[src/rtl/if_stage.sv]
// Instruction-fetch stage: owns the PC, drives the instruction ROM, and fills the IF/ID register.
// Handles stall, redirect, halt and out-of-range fetches.
module if_stage #(
    parameter logic [31:0] PC_RESET = 32'h0000_0000,
    parameter int unsigned IM_BYTES = 128
) (
    input  logic        clk,
    input  logic        rstn,
    input  logic        stall,
    input  logic        redirect,
    input  logic [31:0] redirect_pc,
    input  logic        halt,
    input  logic [31:0] instr,
    output logic [31:0] pc,
    output logic        im_read_en,
    output logic [31:0] ifid_instr,
    output logic [31:0] ifid_pc4,
    output logic        ifid_valid,
    output logic        fetch_fault
);

    localparam logic [31:0] IM_LIMIT = 32'(IM_BYTES);

    typedef enum logic [1:0] {
        BOOT  = 2'd0,
        FETCH = 2'd1,
        HALT  = 2'd2
    } state_e;

    state_e      state_q, state_d;
    logic [31:0] pc_q, pc_d;
    logic [31:0] ifid_instr_q, ifid_instr_d;
    logic [31:0] ifid_pc4_q, ifid_pc4_d;
    logic        ifid_valid_q, ifid_valid_d;
    logic        fault_q, fault_d;

    logic        oor;
    logic [31:0] pc_plus4;
    logic [31:0] redirect_tgt;

    assign oor          = (pc_q >= IM_LIMIT);
    assign pc_plus4     = pc_q + 32'd4;
    assign redirect_tgt = redirect_pc & ~32'd3;

    // Next-state and IF/ID update; every path holds unless it says otherwise.
    always_comb begin
        state_d      = state_q;
        pc_d         = pc_q;
        ifid_instr_d = ifid_instr_q;
        ifid_pc4_d   = ifid_pc4_q;
        ifid_valid_d = ifid_valid_q;
        fault_d      = fault_q;

        case (state_q)
            BOOT: begin
                state_d      = FETCH;
                ifid_instr_d = 32'd0;
                ifid_pc4_d   = 32'd0;
                ifid_valid_d = 1'b0;
                if (redirect) begin
                    pc_d = redirect_tgt;
                end
            end
            FETCH: begin
                if (redirect) begin
                    pc_d         = redirect_tgt;
                    ifid_instr_d = 32'd0;
                    ifid_pc4_d   = 32'd0;
                    ifid_valid_d = 1'b0;
                end else if (halt) begin
                    state_d      = HALT;
                    ifid_instr_d = 32'd0;
                    ifid_pc4_d   = 32'd0;
                    ifid_valid_d = 1'b0;
                end else if (oor) begin
                    state_d      = HALT;
                    fault_d      = 1'b1;
                    ifid_instr_d = 32'd0;
                    ifid_pc4_d   = 32'd0;
                    ifid_valid_d = 1'b0;
                end else if (!stall) begin
                    pc_d         = pc_plus4;
                    ifid_instr_d = instr;
                    ifid_pc4_d   = pc_plus4;
                    ifid_valid_d = 1'b1;
                end
            end
            HALT: begin
                ifid_instr_d = 32'd0;
                ifid_pc4_d   = 32'd0;
                ifid_valid_d = 1'b0;
                // Only a redirect restarts fetching; it also acknowledges any fault.
                if (redirect) begin
                    state_d = FETCH;
                    pc_d    = redirect_tgt;
                    fault_d = 1'b0;
                end
            end
            default: begin
                state_d = BOOT;
            end
        endcase
    end

    always_ff @(posedge clk or negedge rstn) begin
        if (!rstn) begin
            state_q      <= BOOT;
            pc_q         <= PC_RESET;
            ifid_instr_q <= 32'd0;
            ifid_pc4_q   <= 32'd0;
            ifid_valid_q <= 1'b0;
            fault_q      <= 1'b0;
        end else begin
            state_q      <= state_d;
            pc_q         <= pc_d;
            ifid_instr_q <= ifid_instr_d;
            ifid_pc4_q   <= ifid_pc4_d;
            ifid_valid_q <= ifid_valid_d;
            fault_q      <= fault_d;
        end
    end

    assign pc          = pc_q;
    assign im_read_en  = (state_q == FETCH) && !oor;
    assign ifid_instr  = ifid_instr_q;
    assign ifid_pc4    = ifid_pc4_q;
    assign ifid_valid  = ifid_valid_q;
    assign fetch_fault = fault_q;

endmodule
[config.mk]
export PLATFORM = ihp-sg13g2
export DESIGN_NAME = if_stage
export DESIGN_NICKNAME = d
export VERILOG_FILES = /design/src/rtl/if_stage.sv
export SDC_FILE = /design/constraint.sdc
export NUM_CORES = 1
export LEC_CHECK = 0
export BUFFER_PORTS_ARGS = -buffer_cell sg13g2_buf_1
export CAP_MARGIN = 20
export CORE_UTILIZATION = 51
export DETAILED_ROUTE_END_ITERATION = 16
export HOLD_SLACK_MARGIN = 0.06
export PLACE_DENSITY_LB_ADDON = 0.2
export SETUP_SLACK_MARGIN = 0.2
export SLEW_MARGIN = 20
export SYNTH_ARGS = -nofsm -noshare
export SYNTH_HDL_FRONTEND = slang
export SYNTH_SLANG_ARGS = --single-unit
[constraint.sdc]
create_clock -name clk -period 2.26 [get_ports clk]
set_input_delay 0.113 -clock clk [delete_from_list [all_inputs] [get_ports clk]]
set_output_delay 0.113 -clock clk [all_outputs]
set_load 0.02 [all_outputs]
==> results of run 1 <==
-- report_power, final --
group	internal [uW]	switching, uW	total (uW)
clock	543	345	888
combinational	404	584	988
sequential	2080	229	2310
total	3030	1160	4190
-- worst max-delay path by stage --
stage	slack, ps	cells past startpoint	to
4_1_cts	350	8	pc[3]
3_5_place_dp	380	8	pc[3]
6_report	510	8	ifid_instr[28]
2_1_floorplan	770	7	pc[12]
3_3_place_gp	440	8	pc[3]
5_1_grt	290	8	ifid_instr[28]
-- stage by stage --
stage / hold slack, ps / util (%) / setup WS, ps
finish: 133 / 73.5 / 506
global route: 143 / 73.5 / 295
CTS: 119 / 73.3 / 348
detailed placement: 273 / 61.2 / 379
global placement: 268 / 61.2 / 442
floorplan: 166 / - / 770
-- final cells by class --
type	count	share of cell area (%)
clock buffer	17	4.37
clock inverter	8	0.485
inverter	54	3.27
multi-input combinational	220	24.2
sequential	72	39.3
tie	28	2.26
timing repair buffer	241	26.1
-- registers in the layout, indices dropped and copies added, names as in the netlist --
signal and flops:
ifid_instr 32, ifid_valid 1, fetch_fault 1, state_q 2, pc 30, ifid_pc4 6
-- cell usage after synthesis --
library cell  count  area [um2]
dfrbpq_1         72        3530
o21ai_1          56         508
inv_1            54         294
nand2_1          45         327
buf_1            34         247
nor2_1           16         116
a22oi_1          12         130
mux2_1           12         218
nand4_1          12         131
a21oi_1           9        81.6
and2_1            8        72.6
nand3_1           8        72.6
nand2b_1          7        63.5
a21o_1            6        76.2
buf_2             6        54.4
nor4_1            6        65.3
nor2b_1           5        45.4
xnor2_1           4        58.1
buf_4             3        43.5
nor4_2            3        65.3
a221oi_1          2        29.0
nor3_1            2        18.1
or3_1             2        25.4
and4_1            1        14.5
buf_8             1        23.6
nand2b_2          1        14.5
nor3_2            1        16.3
or2_1             1        9.07
tielo             1        7.26
xor2_1            1        14.5
-- layer usage --
layer   up-vias  share of wire [%]  wire [um]  GRT usage (%)
Metal2     1547                 54       8570           27.5
Metal4        2                3.8        605         0.0858
Metal1     1792                  -          -              -
Metal3      100                 43       6790           14.5
Metal5        -              0.088         14              0
-- critical path: cells and delay by family (launching register included) --
kind	cells	cell delay [ps]
buffers and inverters	2	390
and+or+nand+nor	5	960
AOI/OAI and AO/OA	1	50
DFF	1	210
-- cells by family (layout without fill, tap and decap cells) --
family | count (synthesis) | after routing | synth area share [%]
simple gates | 118 | 118 | 16.6
mux | 12 | 12 | 3.42
compound gates | 85 | 85 | 13.0
buf+inv | 98 | 320 | 10.4
flops | 72 | 72 | 55.4
xor+xnor | 5 | 5 | 1.14
other cells | 1 | 28 | 0.114
-- repair_timing --
action,CTS,global route
endpoints found under the hold margin,64,0
hold buffers,64,0
setup endpoints to repair,0,3
setup buffers,0,3
==> out/metrics.yaml, run 1 <==
status:
  status: "finished with violations"
  violations: "max-fanout violations"
sta:
  slew_headroom_pct: 86.9
  finalSetupTns_ps: 0
  setup_viol: 0
  finalCritPeriodShare_pct: 77.6
  fmax_mhz: 570
  post-route-min-period_ps: 1750
  finalHoldViolCount: 0
  max_slew.worst_pin.slew_ps: 327
  finalMaxSlewViolations: 0
  drv_fanout: 1
  rsz0062_at_grt: "no"
  finClkSkew_ps: 6.60
detailed_routing:
  drc: 0
  drt_pass1_iterations: 4
  detail-route-antenna-nets: 0
  drt_iter0_markers: 231
  route.vias.total: 3441
  viasPerCell: 5.38
  wl_per_cell_um: 25.0
  wl_mm: 16.0
power_and_ir_drop:
  cellLeakagePower_uw: 0.273
  ir_drop_v: 0.00639
  total_power_uw: 4190
  cellPowerDensity_nw_per_um2: 467
die:
  die_area_um2: 21500
  die_y_um: 147
  fp-row-count: 29
  floorplan.initialDensity_pct: 52.2
  io_pins: 168
  die_w_um: 147
  n_tap_cell: 0
  coreArea_um2: 12200
clocking:
  numCtsBuffers: 17
  insertion_delay_ps: 330
  clk_pin_slew_ps: 30
  clockRootBuffer: "buf_4"
  cts_buffer_depth: 2
  cts_max_level: 4
  clock-sinks: 72
  cts_resized: 0
  cts_tree: "done"
synthesis:
  seq_area_frac_synth_pct: 55.4
  yosys_warnings: 1
  synth_cell_types: 30
  syn_inst: 391
  avgSynthCellArea_um2: 16.3
  synthesis.area_um2: 6370
  synth_seq_cells: 72
setup_path:
  reg2reg_to: "ifid_instr[28]"
  crit_fanout: 8
  path_cells: "nor4_1 > nand4_1 > nor3_2 > and2_1 > buf_1 > buf_1 > nand2_1 > o21ai_1"
  r2r_start: "pc[18]"
  crit_arrival_ps: 1950
  crit_path_start_kind: "register"
  worst_r2r_path_depth: 8
  critical_path_class: "register to register"
  endpoint_kind: "register"
  cp.required_ps: 2460
  r2r_setup_slack_ps: 510
  slowest_delay_ps: 280
  crit_slowest_cell: "nor4_1"
  cp-startpoint: "pc[18]"
  crit_top_cell: "buf_1"
placed_design:
  io_buffers: 137
  place_inst: 548
  gp_congestion: 0.551
  dp_hpwl_mm: 11.6
  placed_area_um2: 7470
global_route:
  grt_pass1_wl_mm: 24.4
  grt_usage_pct: 10.1
  grt_start_max_net_pins: 17
  grt-ovfl-total: 0
  grt_pass1_vias: 3474
  antenna_found_initial: 0
layout:
  nFillCells: 510
  final_cell_mix: "172 x buf_1, 72 x dfrbpq_1, 64 x dlygate4sd3_1"
  n_antenna_cell: 0
  final_cells: 640
  drive_gt1_share_pct: 4.22
  fin_area_um2: 8980
  final_common_cell: "buf_1"
  nets: 703
  regArea_um2: 3530
  multiInputGateArea_um2: 2170
  syn_to_final_growth_pct: 40.9
min_path:
  hp-start: "redirect_pc[20]"
  hold_path_depth: 4
  holdPathEnd: "pc[20]"
  hp-class: "primary input to register"
run:
  drv_cap: 0
Note: power is estimated with default switching activity, not from simulation.
==> run 2: changes to the inputs <==
--- a/config.mk
+++ b/config.mk
@@ -7,7 +7,7 @@
 export LEC_CHECK = 0
 export BUFFER_PORTS_ARGS = -buffer_cell sg13g2_buf_1
 export CAP_MARGIN = 20
-export CORE_UTILIZATION = 51
+export CORE_UTILIZATION = 43
 export DETAILED_ROUTE_END_ITERATION = 16
 export HOLD_SLACK_MARGIN = 0.06
 export PLACE_DENSITY_LB_ADDON = 0.2
==> constraint.sdc (replaced) <==
create_clock -name clk -period 1.6 [get_ports clk]
set_input_delay 0.08 -clock clk [delete_from_list [all_inputs] [get_ports clk]]
set_output_delay 0.08 -clock clk [all_outputs]
set_load 0.02 [all_outputs]
==> run 2 against run 1 <==
The run still ends with max-fanout violations unresolved. Design area up 13%. Sequential cell count unchanged. Utilization down 2.0 points. Power up 54%. Clock-buffer cell count up 6. Critical endpoint is now pc[18].
==> out/metrics.yaml, run 2 (synthesis gave the netlist of run 1 again) <==
placed_design:
  placed_area_um2: 7630
  dp_hpwl_mm: 12.2
  place_inst: 557
  gp_congestion: 0.543
  io_buffers: 137
layout:
  fin_area_um2: 10200
  syn_to_final_growth_pct: 59.9
  largest_register_ffs: 32
  drive_gt1_share_pct: 16.6
  nets: 751
  final_cells: 694
  final_common_cell: "buf_1"
  final_cell_mix: "194 x buf_1, 67 x dlygate4sd3_1, 62 x inv_1"
  n_antenna_cell: 0
detailed_routing:
  drc: 0
  drt_iter0_markers: 224
  detail-route-antenna-nets: 0
  wl_per_cell_um: 25.5
  route.vias.total: 3674
  viasPerCell: 5.29
  wl_mm: 17.7
  drt_pass1_iterations: 4
setup_path:
  crit_arrival_ps: 1670
  critical_path_class: "register to register"
  endpoint_kind: "register"
  path_delay_family: "simple AND/OR/NAND/NOR gates"
  path_cells: "nor4_2 > nand4_1 > buf_2 > or3_1 > a221oi_1 > buf_2 > buf_8 > mux2_1"
  r2r_start: "pc[29]"
  crit_fanout: 7
  crit_top_cell: "buf_2"
  r2r_setup_slack_ps: 130
  slowest_delay_ps: 200
  cp.required_ps: 1810
  crit_path_start_kind: "register"
  crit_slowest_cell: "dfrbpq_2"
  path_buf_inv: 3
  reg2reg_to: "pc[18]"
  worst_r2r_path_depth: 8
power_and_ir_drop:
  cellLeakagePower_uw: 0.340
  p_switching_uw: 1780
  p_seq_share_pct: 50.7
  power_frac_clock_pct: 20.5
  ir_drop_v: 0.0111
  cellPowerDensity_nw_per_um2: 632
  p_comb_share_pct: 28.8
  swShare_pct: 27.7
  intPower_uw: 4650
global_route:
  antenna_found_initial: 0
  grt_pass1_wl_mm: 25.9
  grt_pass1_vias: 3776
  grt-ovfl-total: 0
  grt_usage_pct: 9.39
  grt_start_max_net_pins: 17
clocking:
  cts_buffer_depth: 2
  clockRootBuffer: "buf_4"
  cts_tree: "done"
  cts_max_level: 4
  numCtsBuffers: 17
  insertion_delay_ps: 330
  clk_pin_slew_ps: 30
  clock-sinks: 72
die:
  die_area_um2: 24600
  fp-row-count: 31
  floorplan.initialDensity_pct: 44.8
  io_pins: 168
  n_tap_cell: 0
  die_y_um: 157
  coreArea_um2: 14200
  die_w_um: 157
status:
  violations: "max-fanout violations"
  status: "finished with violations"
sta:
  setup_viol: 0
  finClkSkew_ps: 5.53
  finalHoldViolCount: 0
  max_slew.worst_pin.slew_ps: 251
  fin_hold_ws_ps: 81.0
  finalCritPeriodShare_pct: 91.7
  fmax_mhz: 682
  rsz0062_at_grt: "yes"
  post-route-min-period_ps: 1470
  slew_headroom_pct: 90.0
  finalSetupTns_ps: 0
  finalMaxSlewViolations: 0
  drv_fanout: 1
min_path:
  hold_path_depth: 4
  holdPathEnd: "pc[20]"
  hp-class: "primary input to register"
  hp-start: "redirect_pc[20]"
run:
  drv_cap: 0
## run 2: changes by cell type in the layout (fill, tap and decap cells not counted), sizes merged
cell | previous run | this run
dlygate4sd3 | 64 | 67
buf | 194 | 245
## run 2: worst max path at each step
stage          startpoint        endpoint  slack (ps)  cells past startpoint
2_1_floorplan      pc[30]          pc[12]         190                      7
5_1_grt            pc[12]          pc[18]          40                      8
3_5_place_dp       pc[12]  ifid_instr[27]          70                      9
6_report           pc[29]          pc[18]         130                      8
4_1_cts            pc[12]          pc[12]         190                      8
3_3_place_gp       pc[17]  ifid_instr[27]         120                      8
## run 2: power groups by stage
| stage | Sequential (uW) | Clock [uW] | Combinational [uW] |
|---|---|---|---|
| after floorplan | 3420 | 0 | 688 |
| after global placement | 3260 | 0 | 1360 |
| after detailed placement | 3270 | 0 | 1390 |
| after CTS | 3250 | 1340 | 1570 |
| after global routing | 3310 | 1420 | 2010 |
| final | 3260 | 1320 | 1860 |
## run 2: layout make-up
type                    count  area, um2
fillers                   646       4050
flip-flops and latches     72       3550
multi-input cells         220       2370
clock inverters             8       43.5
repair buffers            289       3280
tie cells                  28        203
inverters                  54        294
clock buffers              23        435
## run 2: per-layer routing
metal | vias up | wire length [um] | part of all wire, % | track usage, %
Metal1 | 1896 | - | - | -
Metal2 | 1688 | 9870 | 56 | 24.7
Metal3 | 90 | 7300 | 41 | 14.0
Metal4 | 0 | 541 | 3.1 | 0
Metal5 | - | 0 | 0 | 0
## run 2: repair_timing
item                                   CTS  global route
hold buffers                            67             0
setup buffers                           21            18
gates cloned                             0             0
pin swaps                                5            41
endpoints found under the hold margin   66             0
setup endpoints to repair               61            70
gates resized for setup                 15            84
## run 2: tightest hold or removal path, cell delays in order
cell	delay, ps
buf_1	50
nor2_1	50
o21ai_1	80
a21o_1	90
## run 2: through the flow
| step | power [uW] | utilization [%] | setup slack [ps] |
|---|---|---|---|
| floorplan | 4110 | - | 187 |
| global placement | 4630 | 53.6 | 120 |
| detailed placement | 4660 | 53.6 | 66.4 |
| CTS | 6170 | 66.5 | 194 |
| global route | 6740 | 71.6 | 39.9 |
| finish | 6440 | 71.6 | 133 |
==> run 3: changes to the inputs <==
--- a/config.mk
+++ b/config.mk
@@ -7,7 +7,7 @@
 export LEC_CHECK = 0
 export BUFFER_PORTS_ARGS = -buffer_cell sg13g2_buf_1
 export CAP_MARGIN = 20
-export CORE_UTILIZATION = 43
+export CORE_UTILIZATION = 51
 export DETAILED_ROUTE_END_ITERATION = 16
 export HOLD_SLACK_MARGIN = 0.06
 export PLACE_DENSITY_LB_ADDON = 0.2
==> constraint.sdc (replaced) <==
create_clock -name clk -period 1.8 [get_ports clk]
set_input_delay 0.09 -clock clk [delete_from_list [all_inputs] [get_ports clk]]
set_output_delay 0.09 -clock clk [all_outputs]
set_load 0.02 [all_outputs]
==> run 3 against run 2 <==
Highest routed layer unchanged. Global-route usage increased by 0.80 points. Die area decreased by 12%. Utilization increased by 3.0 points. Wire length decreased by 9.1%. Power decreased by 18%. Non-clock buffer count decreased by 40. Sequential cell count unchanged. The run still ends with max-fanout violations unresolved. Combinational power decreased by 31%. Sequential power decreased by 11%. Clock power decreased by 16%. Hold slack improved by 46 ps.
==> out/metrics.yaml, run 3 (synthesis gave the netlist of run 1 again) <==
layout:
  fin_area_um2: 9110
  final_common_cell: "buf_1"
  drive_gt1_share_pct: 6.48
  syn_to_final_growth_pct: 43.0
  multiInputGateArea_um2: 2220
  nets: 711
  regArea_um2: 3530
  largest_register_ffs: 32
  nFillCells: 520
  n_antenna_cell: 0
  final_cell_mix: "171 x buf_1, 72 x dfrbpq_1, 64 x dlygate4sd3_1"
  final_cells: 648
setup_path:
  crit_top_cell: "buf_2"
  crit_fanout: 8
  crit_slowest_cell: "dfrbpq_1"
  path_cells: "nor4_2 > nand4_1 > buf_2 > or3_1 > a21oi_1 > buf_2 > buf_2 > nand3_1 > o21ai_1"
  endpoint_kind: "register"
  cp_num_cells: 9
  crit_path_start_kind: "register"
  path_delay_family: "simple AND/OR/NAND/NOR gates"
  worst_r2r_path_depth: 9
  crit_arrival_ps: 1780
  critical_path_class: "register to register"
  cp.required_ps: 2000
  slowest_delay_ps: 220
  path_buf_inv: 3
global_route:
  grt_pass1_vias: 3580
  grt_usage_pct: 10.2
  grt_start_max_net_pins: 17
  antenna_found_initial: 0
  grt_pass1_wl_mm: 24.9
  grt-ovfl-total: 0
power_and_ir_drop:
  ir_drop_v: 0.0159
  cellPowerDensity_nw_per_um2: 583
  cellLeakagePower_uw: 0.265
placed_design:
  gp_congestion: 0.545
  io_buffers: 137
  placed_area_um2: 7520
  dp_hpwl_mm: 11.6
  place_inst: 553
clocking:
  clk_pin_slew_ps: 30
  cts_buffer_depth: 2
  clockRootBuffer: "buf_4"
  clock-sinks: 72
  numCtsBuffers: 17
  cts_max_level: 4
  insertion_delay_ps: 330
  cts_tree: "done"
sta:
  finalSetupTns_ps: 0
  fin_hold_ws_ps: 127
  finalHoldViolCount: 0
  setup_viol: 0
  finalCritPeriodShare_pct: 87.4
  fmax_mhz: 635
  rsz0062_at_grt: "yes"
  finalMaxSlewViolations: 0
  max_slew.worst_pin.slew_ps: 239
  drv_fanout: 1
  slew_headroom_pct: 90.5
  finClkSkew_ps: 4.01
  post-route-min-period_ps: 1570
die:
  coreArea_um2: 12200
  die_y_um: 147
  io_pins: 168
  floorplan.initialDensity_pct: 52.2
  n_tap_cell: 0
  fp-row-count: 29
  die_area_um2: 21500
  die_w_um: 147
detailed_routing:
  drt_iter0_markers: 153
  detail-route-antenna-nets: 0
  wl_mm: 16.1
  viasPerCell: 5.38
  wl_per_cell_um: 24.8
  route.vias.total: 3483
  drt_pass1_iterations: 4
  drc: 0
min_path:
  hold_path_depth: 4
  hp-class: "primary input to register"
run:
  drv_cap: 0
status:
  violations: "max-fanout violations"
  status: "finished with violations"
## run 3: worst register-to-register path, stage by stage, from the launching register on
cell	delay (ps)
dfrbpq_1	220
nor4_2	180
nand4_1	160
buf_2	120
or3_1	160
a21oi_1	130
buf_2	170
buf_2	150
nand3_1	110
o21ai_1	50
## run 3: stage by stage
step / worst slack, ps / total power (uW) / utilization, %
2_1_floorplan: 310 / 3630 / -
3_3_place_gp: 197 / 4040 / 61.6
3_5_place_dp: 115 / 4070 / 61.6
4_1_cts: 203 / 5280 / 73.9
5_1_grt: 120 / 5550 / 74.6
6_report: 226 / 5300 / 74.6
## run 3: worst paths after layout
path	slack, ps	startpoint	endpoint
setup / recovery	230	pc[27]	pc[26]
hold / removal	130	redirect_pc[20]	pc[20]
setup reg to reg	230	pc[27]	pc[26]
hold reg to reg	300	ifid_instr[26]	ifid_instr[26]
max in group asynchronous	1120	rstn	ifid_instr[16]
min in group asynchronous	140	rstn	pc[29]
## run 3: power breakdown
group          switching [uW]  total, uW  internal, uW
Sequential                283       2900          2620
Clock                     432       1110           682
Combinational             761       1290           528
Total                    1480       5300          3830
## run 3: timing repair
| action | 4_1_cts | 5_1_grt |
|---|---|---|
| endpoints found under the hold margin | 65 | 0 |
| setup endpoints to repair | 19 | 58 |
| pin swaps | 2 | 5 |
| resized for setup | 3 | 8 |
| setup buffers | 1 | 5 |
| hold buffers | 64 | 0 |
## run 3: cell type report
type,count,share of cell area (%)
Sequential cell,72,38.7
Inverter,54,3.23
Clock inverter,8,0.478
Tie cell,28,2.23
Clock buffer,17,4.30
Multi-Input combinational cell,220,24.4
Timing Repair Buffer,249,26.7
## run 3: routing by layer
metal	track usage, %	vias to the layer above	wire [um]	share of wire (%)
Metal5	0	-	0	0
Metal4	0.107	0	397	2.5
Metal3	14.9	83	6790	42
Metal2	27.3	1576	8910	55
Metal1	-	1824	-	-
